$ cat src/rtl/ringosc_pkg.sv
// Shared types and constants for the ring-oscillator measurement sequencer.
package ringosc_pkg;

   localparam int OSC_CNT_W = 32;

   typedef enum logic [2:0] {
      ST_IDLE,
      ST_CLEAR,
      ST_RUN,
      ST_SETTLE,
      ST_SAMPLE,
      ST_DONE
   } state_t;

   localparam logic [OSC_CNT_W-1:0] CNT_MIN_RST = '1;
   localparam logic [OSC_CNT_W-1:0] CNT_MAX_RST = '0;

endpackage

$ cat src/rtl/ringosc_cnt_sync.sv
// Brings the free-running oscillator count into clk through two flops and
// flags when two consecutive synchronized samples agree, or when sampling times out.
module ringosc_cnt_sync
   import ringosc_pkg::*;
#(
   parameter int TMO_CYC = 16
) (
   input  logic                 clk,
   input  logic                 rst,
   input  logic                 en,
   input  logic [OSC_CNT_W-1:0] osc_cnt,
   output logic                 valid,
   output logic                 match,
   output logic                 timeout,
   output logic [OSC_CNT_W-1:0] value
);

   localparam int TW = $clog2(TMO_CYC + 1);

   logic [OSC_CNT_W-1:0] sync1, sync2, prev;
   logic [TW-1:0]        cyc;

   // The synchronizer free-runs, so the capture from the last settle cycle
   // is already through both flops and serves as the first comparison partner.
   always_ff @(posedge clk) begin
      if (rst) begin
         sync1 <= '0;
         sync2 <= '0;
         prev  <= '0;
         cyc   <= '0;
      end else begin
         sync1 <= osc_cnt;
         sync2 <= sync1;
         prev  <= sync2;
         cyc   <= en ? cyc + TW'(1) : '0;
      end
   end

   assign valid   = en && (cyc >= TW'(2));
   assign match   = valid && (sync2 == prev);
   assign timeout = en && !match && (cyc == TW'(TMO_CYC - 1));
   assign value   = sync2;

endmodule

$ cat src/rtl/ringosc_meas_ctrl.sv
// Ring-oscillator measurement sequencer: clear, gated run, settle, safe readback.
// Define RINGOSC_MEAS_MINMAX_EN to add running min/max tracking of good counts.
module ringosc_meas_ctrl
   import ringosc_pkg::*;
#(
   parameter int GATE_W     = 24,
   parameter int CLR_CYC    = 4,
   parameter int SETTLE_CYC = 8,
   parameter int TMO_CYC    = 16
) (
   input  logic                 clk,
   input  logic                 rst,
   input  logic                 start,
   input  logic [GATE_W-1:0]    gate_len,
   input  logic [OSC_CNT_W-1:0] osc_cnt,
   output logic                 osc_rst,
   output logic                 osc_halt,
   output logic                 busy,
   output logic                 done,
   output logic [OSC_CNT_W-1:0] count,
   output logic                 err
`ifdef RINGOSC_MEAS_MINMAX_EN
   ,
   input  logic                 stats_clr,
   output logic [OSC_CNT_W-1:0] cnt_min,
   output logic [OSC_CNT_W-1:0] cnt_max
`endif
);

   localparam logic [GATE_W-1:0] CLR_LAST = GATE_W'(CLR_CYC - 1);
   localparam logic [GATE_W-1:0] SET_LAST = GATE_W'(SETTLE_CYC - 1);

   state_t               state, state_nxt;
   logic [GATE_W-1:0]    gate_q, tmr, tmr_nxt, run_last;
   logic                 samp_en, s_valid, s_match, s_timeout;
   logic [OSC_CNT_W-1:0] s_value;

   // A zero gate length still opens the window for one cycle.
   assign run_last = (gate_q == '0) ? '0 : gate_q - GATE_W'(1);

   ringosc_cnt_sync #(.TMO_CYC(TMO_CYC)) u_sync (
      .clk     (clk),
      .rst     (rst),
      .en      (samp_en),
      .osc_cnt (osc_cnt),
      .valid   (s_valid),
      .match   (s_match),
      .timeout (s_timeout),
      .value   (s_value)
   );

   always_ff @(posedge clk) begin
      if (rst) begin
         state  <= ST_IDLE;
         tmr    <= '0;
         gate_q <= '0;
         count  <= '0;
         err    <= 1'b0;
      end else begin
         state <= state_nxt;
         tmr   <= tmr_nxt;
         if (state == ST_IDLE && start)
            gate_q <= gate_len;
         if (state == ST_SAMPLE && s_valid && s_match) begin
            count <= s_value;
            err   <= 1'b0;
         end else if (state == ST_SAMPLE && s_timeout) begin
            count <= s_value;
            err   <= 1'b1;
         end
      end
   end

   always_comb begin
      state_nxt = state;
      tmr_nxt   = tmr + GATE_W'(1);
      osc_rst   = 1'b0;
      osc_halt  = 1'b1;
      busy      = 1'b0;
      done      = 1'b0;
      samp_en   = 1'b0;
      case (state)
         ST_IDLE: begin
            tmr_nxt = '0;
            if (start)
               state_nxt = ST_CLEAR;
         end
         ST_CLEAR: begin
            osc_rst = 1'b1;
            busy    = 1'b1;
            if (tmr == CLR_LAST) begin
               state_nxt = ST_RUN;
               tmr_nxt   = '0;
            end
         end
         ST_RUN: begin
            osc_halt = 1'b0;
            busy     = 1'b1;
            if (tmr == run_last) begin
               state_nxt = ST_SETTLE;
               tmr_nxt   = '0;
            end
         end
         ST_SETTLE: begin
            busy = 1'b1;
            if (tmr == SET_LAST) begin
               state_nxt = ST_SAMPLE;
               tmr_nxt   = '0;
            end
         end
         ST_SAMPLE: begin
            busy    = 1'b1;
            samp_en = 1'b1;
            if ((s_valid && s_match) || s_timeout)
               state_nxt = ST_DONE;
         end
         ST_DONE: begin
            done      = 1'b1;
            state_nxt = ST_IDLE;
         end
         default: state_nxt = ST_IDLE;
      endcase
   end

`ifdef RINGOSC_MEAS_MINMAX_EN
   // Only stable readings feed the extrema; a clear in the done cycle wins.
   always_ff @(posedge clk) begin
      if (rst || stats_clr) begin
         cnt_min <= CNT_MIN_RST;
         cnt_max <= CNT_MAX_RST;
      end else if (done && !err) begin
         if (count < cnt_min) cnt_min <= count;
         if (count > cnt_max) cnt_max <= count;
      end
   end
`endif

endmodule

$ cat config.mk
export PLATFORM = ihp-sg13g2
export DESIGN_NAME = ringosc_meas_ctrl
export DESIGN_NICKNAME = d
export VERILOG_FILES = /design/src/rtl/ringosc_pkg.sv /design/src/rtl/ringosc_cnt_sync.sv /design/src/rtl/ringosc_meas_ctrl.sv
export SDC_FILE = /design/constraint.sdc
export NUM_CORES = 1
export LEC_CHECK = 0
export BUFFER_PORTS_ARGS = -buffer_cell sg13g2_buf_2
export CORE_MARGIN = 35
export CORE_UTILIZATION = 37
export CTS_BUF_LIST = sg13g2_buf_4
export CTS_CLUSTER_DIAMETER = 100
export CTS_CLUSTER_SIZE = 6
export DETAILED_ROUTE_END_ITERATION = 16
export HOLD_SLACK_MARGIN = 0.15
export PLACE_DENSITY_LB_ADDON = 0.08
export SLEW_MARGIN = 30
export SYNTH_ARGS = -nofsm -noshare
export SYNTH_HDL_FRONTEND = slang
export SYNTH_SLANG_ARGS = --single-unit
$ cat constraint.sdc
create_clock -name clk -period 2.9 [get_ports clk]
set_input_delay 0.58 -clock clk [delete_from_list [all_inputs] [get_ports clk]]
set_output_delay 0.58 -clock clk [all_outputs]
set_load 0.01 [all_outputs]
After elaboration in Yosys (flattened, before gate mapping) --
Index checks and enable logic that the tools add are counted.
Storage, ports and cells: register bits 185, output and inout port bits 37
Operators by class: $add $sub $neg 3, $lt $le $gt $ge 1, eq/ne operators 15, muxes and demuxes 18, bitwise gates (word level) 1, reductions and logical operators 18
Operators by type and width (number):
- $mux 24 | 4
- $pmux 24 s4 | 1
- $mux 32 | 2
- $eq 32x32->1 | 1
- $add 24x1->24 const B | 1
- $eq 24x2->1 const B | 1
- $eq 24x24->1 | 1
- $eq 24x3->1 const B | 1
- $logic_not 24->1 | 1
- $sub 24x1->24 const B | 1
- $mux 3 | 5
- $pmux 3 s5 | 1
- $logic_and 1x1->1 | 9
- $ne 2x2->1 const B | 4
- $eq 3x2->1 const B | 2
- $eq 3x3->1 const B | 2
- $add 5x1->5 const B | 1
- $eq 5x4->1 const B | 1
- $ge 5x2->1 const B | 1
- $mux 1 | 5
- $reduce_and 5->1 | 1
- $reduce_or 2->1 | 2
- $reduce_or 4->1 | 1
- $eq 3x1->1 const B | 1
- 6 further kinds | 6

Depth between registers and ports, before layout --
Gate-level depths: netlist (run 1).
depth in word-level cells 10, mapped depth 13

Cells and area by module --
From an unflattened synthesis (run 1), not the netlist that was laid out.
Unflattened totals: cell total of the unflattened synthesis 947, area total of the unflattened synthesis 16572.5 um^2
By module, submodules not included:
- ringosc_meas_ctrl | instances 1, cells an instance 678, area each 9904.6 um^2, seq. area each 4115.1 um^2
- ringosc_cnt_sync | instances 1, cells an instance 269, area each 6667.9 um^2, seq. area each 4947.9 um^2

Worst setup path before layout (run 1) --
OpenSTA, ideal clock, no wires.
path kind reg2reg, start point register gate_q[6], end point register tmr[13], arrival 1.693 ns, required time 2.778 ns, path slack 1.085 ns, stages on the path, launching flop included 14, path through dfrbpq_1 -> buf_16 -> or4_1 -> buf_4 -> or4_1 -> buf_2 -> nor4_1 -> mux2_1 -> nand4_1 -> or4_1 -> buf_8 -> buf_4 -> a22oi_1 -> o21ai_1
On the way: longest elaborated chain between the ends 5, elaborated cells on any way between the ends 6, those cells by class add/sub (1); eq/ne (1); mux (3); reduce/logical (1)
Ends and longest elaborated chain:
- start: declaration | line ringosc_meas_ctrl.sv:34 | logic [GATE_W-1:0] gate_q, tmr, tmr_nxt, run_last;
- start signal: assignment | line ringosc_meas_ctrl.sv:63 | gate_q <= gate_len;
- $sub 24x1->24 / $logic_not 24->1 (equally long branches) | line ringosc_meas_ctrl.sv:39 | assign run_last = (gate_q == '0) ? '0 : gate_q - GATE_W'(1);
- $mux 24 * | line ringosc_meas_ctrl.sv:39
- $eq 24x24->1 * | line ringosc_meas_ctrl.sv:99 | if (tmr == run_last) begin
- $mux 24 * | line ringosc_meas_ctrl.sv:99
- $pmux 24 s4 * | line ringosc_meas_ctrl.sv:82 | case (state)
- end signal: assignment | line ringosc_meas_ctrl.sv:61 | tmr <= tmr_nxt;
- end: declaration | line ringosc_meas_ctrl.sv:34
Every way passes the cells marked *; elsewhere a longest branch is shown, timed or not. A chain may end at the register's enable or synchronous reset.

Worst setup path in the final report (run 1) --
start point register gate_q[0], end point register state[0]
On the way: longest elaborated chain between the ends 5, elaborated cells on any way between the ends 6, those cells by class add/sub (1); eq/ne (2); mux (1); reduce/logical (2)
Ends and longest elaborated chain:
- $sub 24x1->24 / $logic_not 24->1 (equally long branches) | line ringosc_meas_ctrl.sv:39
- $mux 24 * | line ringosc_meas_ctrl.sv:39
- $eq 24x24->1 * | line ringosc_meas_ctrl.sv:99
- $ne 2x2->1 (no source line) *
- $reduce_and 5->1 (no source line) *
- end signal: assignment | line ringosc_meas_ctrl.sv:60 | state <= state_nxt;
- end: declaration | line ringosc_meas_ctrl.sv:33 | state_t state, state_nxt;
Marks and branches as above.

==> reports/results.txt, run 1 <==
Standard cell with the maximum stage delay on the critical path: or4_1. The flow ran to the end, but the final reports show violations. Together, buffers and inverters on the worst path number 4.

Tap insertion was completed with 0 tapcells. The number of distinct library cells after synthesis was 36; the remaining number of nets flagged by the antenna check after routing was 0. The die is 286 um tall.

In the post-route analysis, the smallest setup slack over all paths is 0.474 ns. The run gives 0 as the initial antenna violation count. Metal2 is the most crowded layer. Counting along the longest clock path gives a buffer depth of 3.

In this run the tool buffered the top-level ports with 95 buffer cells. Prior to clock tree synthesis, the placed netlist has a worst setup slack of 0.477 ns. On the final layout, the worst clock skew is 0.0129 ns. After clock tree synthesis, the flow added hold-fix buffers numbering 0. Across the run, the number of max-cap violations was 0. The die is 286 um wide. Sequential elements use 52.4% of the synthesized area. After synthesis, the cell types taking the most area are dfrbpq_1, nor2b_1, nand2_1. Synthesis inferred 185 register bits. The data arrival at the endpoint of the critical path was 2.70 ns; the clock period minus worst slack was 2.43 ns. The worst-case IR drop observed on VDD is 5.98 mV.

The share of the cycle needed by the critical path after routing was 83.6%; the clock net sink count was 185. For the Metal4 track demand over resource, the log shows 0.230%. The tools report the placement row count as 56.

STA classifies the critical path startpoint as a flip-flop. For this run, the leading register cell type out of synthesis is dfrbpq_1. Summing over every cut layer, the via total after detailed routing is 7277. The number of nets in the final layout is 1387. The Metal2 usage is 13.7%. Grouping stages by cell kind, the critical path spends the most delay in simple AND/OR/NAND/NOR gates. The analysis attributes to net switching a power of 919 uW. The post-synthesis area per instance is 16.9 um^2, and the part of the power in registers is 68.1%. The netlist area before placement is 17300 um^2.

For the total instance count after detailed placement, the log shows 1277. For the share of total power in the clock network, the log shows 24.2%. The via count normalized by instance count is 5.46.

The cell area power density is 266 nW/um^2. Counting the buffers created by CTS gives 49. The required time at the worst-slack endpoint is 3.18 ns, and the average routed wire per standard cell is 25.9 um. Sorting the synthesized cells by how often they occur yields dfrbpq_1, nand2_1, nor2b_1. The maximum operating frequency is 412 MHz.

The cell taking the most area after synthesis is dfrbpq_1. The analysis attributes to cell leakage a power of 1.69 uW. The run gives 1 as the count of yosys warnings during synthesis.

During I/O placement, the number of pins put on the boundary was 96. In the global route stage, overall resource usage came out at 5.58%. Max-fanout violation count: 1. The run gives 7690 as the via count of the first global-routing pass.

The post-synthesis to final-layout area growth was 13.8%. The latest clock arrival within the worst-skew pair is 0.39 ns, and the fraction of power spent switching nets is 17.6%. Setup total negative slack on the finished layout was measured at 0 ns. The most used standard cell by instance count after synthesis was dfrbpq_1. TritonCTS built the clock tree.

The core region area is 45700 um^2. The transition at the pin with the smallest max-transition slack works out to 0.370 ns. Initial cell density of the core: 37.8%. The logs give 4310 uW for the internal power component and 0 for the count of endpoints failing setup in the final report. Wires add up to 34500 um.

For the first-pass iteration count of the detailed router, the log shows 4. Of all nets on the critical path, the largest fanout is 8. The remaining design rule violation count is 0, and the die area is 81900 um^2. The worst setup path is captured at a flip-flop. Setup repair after global routing left no endpoint under its margin.

The setup path with the least slack is of type reg2reg. Entering global routing, the biggest net connects 17 pins. The worst hold path belongs to the class reg2reg. In this design, the stage delay of the slowest critical-path cell is 0.27 ns.

Share of total power in combinational logic: 7.7%. Global routing consumed, on the Metal3 layer, 8.83% of the routing resources. The most numerous cell type found on the critical path is buf_1. Walking the worst path, the cells encountered are or4_1 > buf_1 > nor4_2 > nand2_1 > buf_1 > mux2_1 > nor4_1 > and4_1 > buf_1 > buf_1 > a21o_1. The count of final max-slew check failures is 0. In this run the tightest slew margin relative to its limit is 85.2%. The ratio of cells with drive above 1 in the final layout is 11.4%. The clock transition at the register clock pins on the worst setup and hold paths after CTS works out to 0.05 ns. On the final layout, the worst hold slack is 0.258 ns.

The finished layout holds 1333 standard cells, fillers aside. The share of the synthesized area in the top cell type was 52.4%; the leftover overflow at the end of global routing was 0. Summing internal, switching and leakage power gives 5230 uW. The number of setup buffers added after CTS is 0. The H-tree generated during clock tree synthesis spans 5 levels.

For the count of endpoints failing hold in the final timing report, the log shows 0. Summed over all nets, the half-perimeter wirelength after detailed placement is 27000 um. The cell count after synthesis came out at 1020. In this run, the number of DRC markers left after iteration 0 of detailed routing was 308.

The number of instances resized during post-cts repair was 0. The congestion estimate from routability-driven global placement came to 0.511. The checks that failed: max-fanout violations.

For the number of antenna cells inserted, the log shows 0. The tree is rooted in a buf_4. The first global-routing pass estimated 52700 um of wire.
==> power by group through the flow <==
stage                     sequential (uW)  combinational (uW)  clock [uW]
after floorplan                      3580                 345           0
after global placement               3610                 402           0
after detailed placement             3610                 400           0
after CTS                            3560                 402        1320
after global routing                 3560                 451        1420
final                                3560                 402        1270
==> placed cells by master, fill, tap and decap left out, types with 48 or more instances in the layout <==
master	instances
a21oi_1	74
buf_1	79
buf_2	96
buf_4	49
dfrbpq_1	185
nand2_1	122
nor2b_1	105
o21ai_1	74
tiehi	185
xor2_1	48
==> routing by layer <==
metal	routed length (um)	vias to the layer above
Metal1	-	3984
Metal2	18800	3192
Metal4	938	0
Metal3	14800	101
Metal5	0	-
==> layout make-up <==
| class | instances | area (um^2) |
|---|---|---|
| Clock buffer | 49 | 711 |
| Clock inverter | 7 | 38.1 |
| Fill cell | 2847 | 26100 |
| Inverter | 34 | 185 |
| Multi-Input combinational cell | 698 | 6880 |
| Sequential cell | 185 | 9060 |
| Tie cell | 185 | 1340 |
| Timing Repair Buffer | 175 | 1440 |
==> through the flow <==
step	util, %	instance area [um^2]
final	43.0	19700
after global routing	43.0	19700
after floorplan	-	18600
after global placement	41.4	18900
after CTS	43.0	19700
after detailed placement	41.4	18900
==> path summary, 6_finish.rpt <==
| path | end | slack, ns | depth (start not counted) | startpoint |
|---|---|---|---|---|
| worst max-delay path | state[0] | 0.47 | 11 | gate_q[0] |
| worst min-delay path | u_sync.value[30] | 0.26 | 1 | u_sync.sync1[30] |
| worst min register to register | u_sync.value[30] | 0.26 | 1 | u_sync.sync1[30] |
| worst max register to register | state[0] | 0.47 | 11 | gate_q[0] |
==> cells by family after synthesis <==
logic type             synth area share (%)
flip-flops                             52.4
other                                0.0420
AO/OA/AOI/OAI                          10.6
buffers and inverters                  7.71
XOR/XNOR                               6.64
AND/OR/NAND/NOR                        22.2
multiplexers                          0.420
==> flip-flops by register name (all words and copies together) (netlist names) <==
register,cells
count,32
err,1
gate_q,24
state,3
tmr,24
u_sync.cyc,5
u_sync.prev,32
u_sync.sync1,32
u_sync.value,32
No activity file was read; power rests on OpenSTA's default activity.
==> run 2: changes to the inputs <==
- clock period: 2.9 -> 2 ns (I/O delays scaled with it)
==> run 2 against run 1 <==
  * The run still ends with max-fanout violations unresolved
  * Critical endpoint unchanged
  * Non-clock buffer count grew 111
  * Clock power rose by 43%
  * Largest power group unchanged
  * Combinational power up 90%
  * Clock skew fell by 0.0023 ns
  * Largest cell class unchanged
  * Critical path depth unchanged
  * Sequential share of layout area down 3.2 points
==> reports/results.txt, run 2 (same netlist as run 1, synthesis figures left out) <==
The flow ran to the end, but the final reports show violations. Failing checks: max-fanout violations (unchanged). The tools report the half-perimeter wire length after detailed placement as 28300 um (was 27000 um). The latest clock arrival within the worst-skew pair was 0.40 ns (was 0.39 ns); the global router's overall resource usage was 5.74% (was 5.58%). The post-detailed-routing wire length is 36000 um (was 34500 um), and the final standard cell count with taps included and fillers excluded is 1444 (was 1333). The logs give 509 MHz (was 412 MHz) for the maximum operating frequency and 7787 (was 7690) for the via count of the first global-routing pass. The count of final max-slew check failures was 0 (unchanged); the post-layout total power was 7740 uW (was 5230 uW). The first-iteration detailed-routing DRC count was 294 (was 308). The class of the most critical setup path was reg2reg (unchanged). The number of H-tree levels came out at 5 (unchanged). The inserted tap cell count is 0 (unchanged). The tools report the count of endpoints failing setup in the final report as 0 (unchanged). The end-of-flow core utilization was 46.3% (was 43.0%); the remaining design rule violation count was 0 (unchanged). The average routed wire per standard cell was 25.0 um (was 25.9 um). The number of antenna cells inserted was 0 (unchanged); the count of endpoints failing hold in the final timing report was 0 (unchanged). The number of buffers between clock root and the deepest sink is 3 (unchanged), and the via count normalized by instance count is 5.28 (was 5.46). Highest-count cells in the layout ignoring fill and taps: tiehi, dfrbpq_1, nand2_1, buf_1, buf_2 (was dfrbpq_1, tiehi, nand2_1, nor2b_1, buf_2). The worst slew margin relative to its limit came out at 86.1% (was 85.2%). The data arrival at the endpoint of the critical path is 2.24 ns (was 2.70 ns). The run gives 81900 um^2 (unchanged) as the die area. The worst slack at placement was -0.0149 ns (was 0.477 ns). The cell area power density works out to 366 nW/um^2 (was 266 nW/um^2).

The critical path startpoint category is a flip-flop (unchanged). The tools report the root buffer cell as buf_4 (unchanged). TritonCTS built the clock tree.

Count of vias placed by the detailed router: 7618 (was 7277). The share of the cycle needed by the critical path after routing is 98.3% (was 83.6%), and the global-route wire length before repair is 54100 um (was 52700 um). The required time at the worst-slack endpoint is 2.27 ns (was 3.18 ns), and the max-fanout violation count is 1 (unchanged). The leakage power is 1.62 uW (was 1.69 uW), and the pin count of the biggest net entering global routing is 17 (unchanged). The initial antenna violation count came out at 0 (unchanged). Setup repair after global routing could not meet its margin everywhere.

The transition at the pin with the smallest max-transition slack was 0.348 ns (was 0.370 ns). The run gives 0.0106 ns (was 0.0129 ns) as the final worst clock skew. The chip width was 286 um (unchanged).

The run gives 0 (unchanged) as the leftover overflow at the end of global routing. Total instance count after detailed placement: 1330 (was 1277). The run gives 185 (unchanged) as the clock net sink count. Path type of the worst min-delay path: in2reg (was reg2reg).

The logs give 49 (unchanged) for the number of buffers created by CTS and 0 (unchanged) for the remaining number of nets flagged by the antenna check after routing. The tools report the kind of capture point of the worst setup path as a flip-flop (unchanged). The post-synthesis to final-layout area growth came out at 22.4% (was 13.8%). The worst ir drop on vdd came out at 7.71 mV (was 5.98 mV). The vertical die dimension came out at 286 um (unchanged). The library cell used most frequently in the layout, excluding fill and tap cells, is tiehi. The core region area came out at 45700 um^2 (unchanged).

The number of placed I/O pins is 96 (unchanged), and the number of nets in the final layout is 1498 (was 1387). For the worst setup slack after layout, the log shows 0.0347 ns (was 0.474 ns). The clock period minus worst slack is 1.97 ns (was 2.43 ns), and the placement row count is 56 (unchanged). The initial cell density of the core was 37.8% (unchanged); the max-cap violation count was 0 (unchanged).

For the final weighted congestion in routability-driven placement, the log shows 0.514 (was 0.511). The count of input and output buffers came out at 95 (unchanged). The clock transition at the register clock pins on the worst setup and hold paths after CTS came out at 0.05 ns (about the same).

The largest fanout of any net on the critical path was 7 (was 8). The flop-to-flop setup slack is 0.03 ns (was 0.47 ns). The first-pass iteration count of the detailed router is 5 (was 4), and the ratio of cells with drive above 1 in the final layout is 13.5% (was 11.4%).
## run 2: per-stage QoR
| step | TNS, ns | area (um^2) | hold slack [ns] |
|---|---|---|---|
| final | 0 | 21200 | 0.195 |
| after global routing | -0.216 | 21200 | 0.152 |
| after CTS | 0 | 20800 | 0.152 |
| after detailed placement | -0.0553 | 19400 | 0.248 |
| after global placement | -0.0311 | 19400 | 0.248 |
| after floorplan | 0 | 18600 | 0.246 |
## run 2: cell type report
| type | count | area, um^2 |
|---|---|---|
| Tie cell | 185 | 1340 |
| Inverter | 34 | 185 |
| Clock buffer | 49 | 711 |
| Clock inverter | 7 | 38.1 |
| Timing Repair Buffer | 286 | 2870 |
| Fill cell | 2801 | 24600 |
| Multi-Input combinational cell | 698 | 6950 |
| Sequential cell | 185 | 9070 |
## run 2: path summary, 6_finish.rpt
kind,cells past startpoint,end,startpoint
max,11,state[0],gate_q[8]
min,3,gate_q[18],gate_len[18]
max reg2reg,11,state[0],gate_q[8]
min reg2reg,1,u_sync.value[28],u_sync.sync1[28]
## run 2: repair_timing
action                                  CTS  global route
setup buffers                             3             9
pin swaps                                 2            13
resized for setup                         4            18
hold buffers                             33            13
hold endpoints to repair                 33            13
endpoints found under the setup margin   15            26
## run 2: per-layer routing
layer | vias up | GRT usage (%) | routed length, um
Metal5 | - | 0 | 0
Metal3 | 109 | 9.10 | 15600
Metal4 | 0 | 0.266 | 1030
Metal1 | 4207 | - | -
Metal2 | 3302 | 14.1 | 19500
## run 2: power breakdown
group / switching (uW) / internal [uW]
Combinational: 397 / 368
Sequential: 47.9 / 5110
Clock: 907 / 908
## run 2: worst max-delay path, cell delays in order, from the launching register on
cell and delay (ns):
dfrbpq_2 0.20, or4_1 0.29, buf_1 0.09, buf_1 0.07
nor3_1 0.12, and4_1 0.19, a21o_1 0.12, nand4_1 0.13
a22oi_1 0.12, and4_2 0.29, buf_8 0.12, a21o_1 0.10
==> run 3: changes to the inputs <==
- SETUP_SLACK_MARGIN: unset -> 0.2
- SLEW_MARGIN: 30 -> unset
==> run 3 against run 2 <==
  * Via count hardly changed
  * Global-route usage hardly changed
  * Routed wire length is 0.16% higher
  * Highest routed layer is now Metal5
  * Fmax up 2.3%
  * Die area unchanged
  * The run still ends with max-fanout violations unresolved
  * Critical endpoint is now tmr[23]
  * Sequential power hardly changed
  * Design area is 1.0% higher
  * Clock power hardly changed
  * Cell count is 0.14% lower
==> reports/results.txt, run 3 (same netlist as run 1, synthesis figures left out) <==
The inserted tap cell count is 0 (unchanged). The global-route wire length before repair was 54100 um (about the same); the first-pass iteration count of the detailed router was 4 (was 5). The total length of routed Metal4 wires is 778 um (was 1030 um), and the core region area is 45700 um^2 (unchanged). Highest-count cells in the layout ignoring fill and taps: tiehi, dfrbpq_1, nand2_1, buf_2 (was tiehi, dfrbpq_1, nand2_1, buf_1, buf_2). The critical path startpoint category is a flip-flop (unchanged).

The root buffer cell is buf_4 (unchanged). The die area came out at 81900 um^2 (unchanged). Chain of cells forming the critical path: or4_1 > buf_8 > or4_1 > xnor2_1 > o21ai_1 > a221oi_1 > or4_1 > buf_8 > buf_16 > a22oi_1 > o21ai_1 (was or4_1 > buf_1 > buf_1 > nor3_1 > and4_1 > a21o_1 > nand4_1 > a22oi_1 > and4_2 > buf_8 > a21o_1).

The number of antenna cells inserted was 0 (unchanged); the chip width was 286 um (unchanged). The post-synthesis to final-layout area growth was 23.7% (was 22.4%); the total negative setup slack was 0 ns (unchanged). The count of input and output buffers was 95 (unchanged). Failing checks: max-fanout violations (unchanged). The transition at the pin with the smallest max-transition slack came out at 0.429 ns (was 0.348 ns). The largest fanout of any net on the critical path was 8 (was 7).

The vertical die dimension was 286 um (unchanged). The worst slack at placement is -0.0310 ns (was -0.0149 ns), and the max-cap violation count is 0 (unchanged). The average routed wire per standard cell came out at 25.0 um (about the same). Path type of the worst min-delay path: in2reg (unchanged). The critical path's most frequent cell is or4_1. Buffer and inverter count on the worst path: 3 (unchanged).

The final weighted congestion in routability-driven placement is 0.511 (was 0.514), and the worst ir drop on vdd is 14.4 mV (was 7.71 mV). The remaining number of nets flagged by the antenna check after routing is 0 (unchanged). Family of cells with the greatest summed delay on the critical path: simple AND/OR/NAND/NOR gates (unchanged). The total instance count after detailed placement came out at 1318 (was 1330). The placement row count was 56 (unchanged). The run gives 0 (unchanged) as the leftover overflow at the end of global routing. The end-of-flow core utilization was 46.7% (was 46.3%). Class of the most critical setup path: reg2reg (unchanged).

The data arrival at the endpoint of the critical path is 2.19 ns (was 2.24 ns), and the leakage power is 1.61 uW (was 1.62 uW). The number of H-tree levels is 5 (unchanged). The largest stage delay on the critical path is 0.29 ns (about the same). The worst setup slack after layout was 0.0787 ns (was 0.0347 ns); the clock period minus worst slack was 1.92 ns (was 1.97 ns).

Count of endpoints failing setup in the final report: 0 (unchanged). Kind of capture point of the worst setup path: a flip-flop (unchanged). The logs give 2.27 ns (about the same) for the required time at the worst-slack endpoint and 7840 (was 7787) for the via count of the first global-routing pass.

The flow ran to the end, but the final reports show violations. TritonCTS built the clock tree. The run gives 1 (unchanged) as the max-fanout violation count.

The most frequent standard cell in the layout excluding fill and tap cells is tiehi (unchanged). The share of the cycle needed by the critical path after routing is 96.1% (was 98.3%), and the count of final max-slew check failures is 0 (unchanged). The clock transition at the register clock pins on the worst setup and hold paths after CTS is 0.05 ns (about the same), and the post-layout total power is 7840 uW (was 7740 uW). The cell area power density is 367 nW/um^2 (was 366 nW/um^2), and the clock net sink count is 185 (unchanged). The run gives 343 (was 294) as the first-iteration detailed-routing DRC count. The tools report the number of placed I/O pins as 96 (unchanged). For the remaining design rule violation count, the log shows 0 (unchanged).

The amount of wire on Metal3 after detailed routing is 15500 um (was 15600 um), and the number of nets in the final layout is 1496 (was 1498). The run gives 37.8% (unchanged) as the initial cell density of the core. The worst slew margin relative to its limit came out at 82.9% (was 86.1%). The tools report the initial antenna violation count as 0 (unchanged). The maximum operating frequency was 520 MHz (was 509 MHz). The highest metal layer with signal wires is Metal5 (was Metal4). The latest clock arrival within the worst-skew pair was 0.39 ns (was 0.40 ns).

The count of endpoints failing hold in the final timing report is 0 (unchanged). For the wire length on Metal2, the log shows 19800 um (was 19500 um). The run gives 1442 (was 1444) as the final standard cell count with taps included and fillers excluded.

The via count normalized by instance count is 5.28 (about the same). The pin count of the biggest net entering global routing came out at 17 (unchanged). The ratio of cells with drive above 1 in the final layout was 15.5% (was 13.5%). The half-perimeter wire length after detailed placement was 27900 um (was 28300 um); the final worst clock skew was 0.0144 ns (was 0.0106 ns).

The run gives 5.75% (was 5.74%) as the global router's overall resource usage. The tools report the number of buffers between clock root and the deepest sink as 3 (unchanged). The run gives 36100 um (was 36000 um) as the post-detailed-routing wire length.

The standard cell with the maximum stage delay on the critical path is or4_1 (unchanged). Setup repair after global routing could not meet its margin everywhere. The count of vias placed by the detailed router is 7617 (was 7618), and the number of buffers created by CTS is 49 (unchanged).
-- run 3: changes by cell type in the layout (fill, tap and decap cells not counted), sizes merged --
| cell | delta |
|---|---|
| dlygate4sd3 | -2 |
-- run 3: cell type report --
cell class / instances / area (um^2)
Tie cell: 185 / 1340
Clock buffer: 49 / 711
Sequential cell: 185 / 9080
Inverter: 34 / 185
Fill cell: 2765 / 24400
Clock inverter: 7 / 38.1
Timing Repair Buffer: 284 / 2970
Multi-Input combinational cell: 698 / 7050
-- run 3: path summary, 6_finish.rpt --
path	to	from	slack (ns)	cells after the start
max reg2reg	tmr[23]	gate_q[3]	0.08	11
min reg2reg	u_sync.value[2]	u_sync.sync1[2]	0.26	1
max	tmr[23]	gate_q[3]	0.08	11
min	gate_q[4]	gate_len[4]	0.19	3
-- run 3: metrics by stage --
stage                     hold WS [ns]  instance area, um^2
after floorplan                  0.246                18600
after global placement           0.249                19400
after detailed placement         0.248                19400
after CTS                        0.153                21100
after global routing             0.152                21400
final                            0.193                21400
-- run 3: where the power goes --
part	internal, uW	total (uW)	switching [uW]
logic	446	866	420
clock network	908	1810	902
registers	5110	5160	51.7
-- run 3: routing by layer --
layer / vias up / track usage (%)
Metal4: 5 / 0
Metal1: 4216 / -
Metal2: 3268 / 14.2
Metal3: 128 / 9.25
Metal5: - / 0
-- run 3: worst reg2reg max path, stage by stage (launching register included) --
cell and delay, ns:
dfrbpq_2 0.21, or4_1 0.29, buf_8 0.12, or4_1 0.24, xnor2_1 0.14, o21ai_1 0.11
a221oi_1 0.13, or4_1 0.24, buf_8 0.12, buf_16 0.09, a22oi_1 0.08, o21ai_1 0.05
-- run 3: timing repair --
| item | 4_1_cts | 5_1_grt |
|---|---|---|
| pin swaps | 27 | 19 |
| gates resized for setup | 39 | 16 |
| setup buffers | 16 | 8 |
| hold buffers | 34 | 10 |
| endpoints found under the hold margin | 34 | 10 |
| endpoints found under the setup margin | 25 | 43 |
| gates cloned | 0 | 0 |
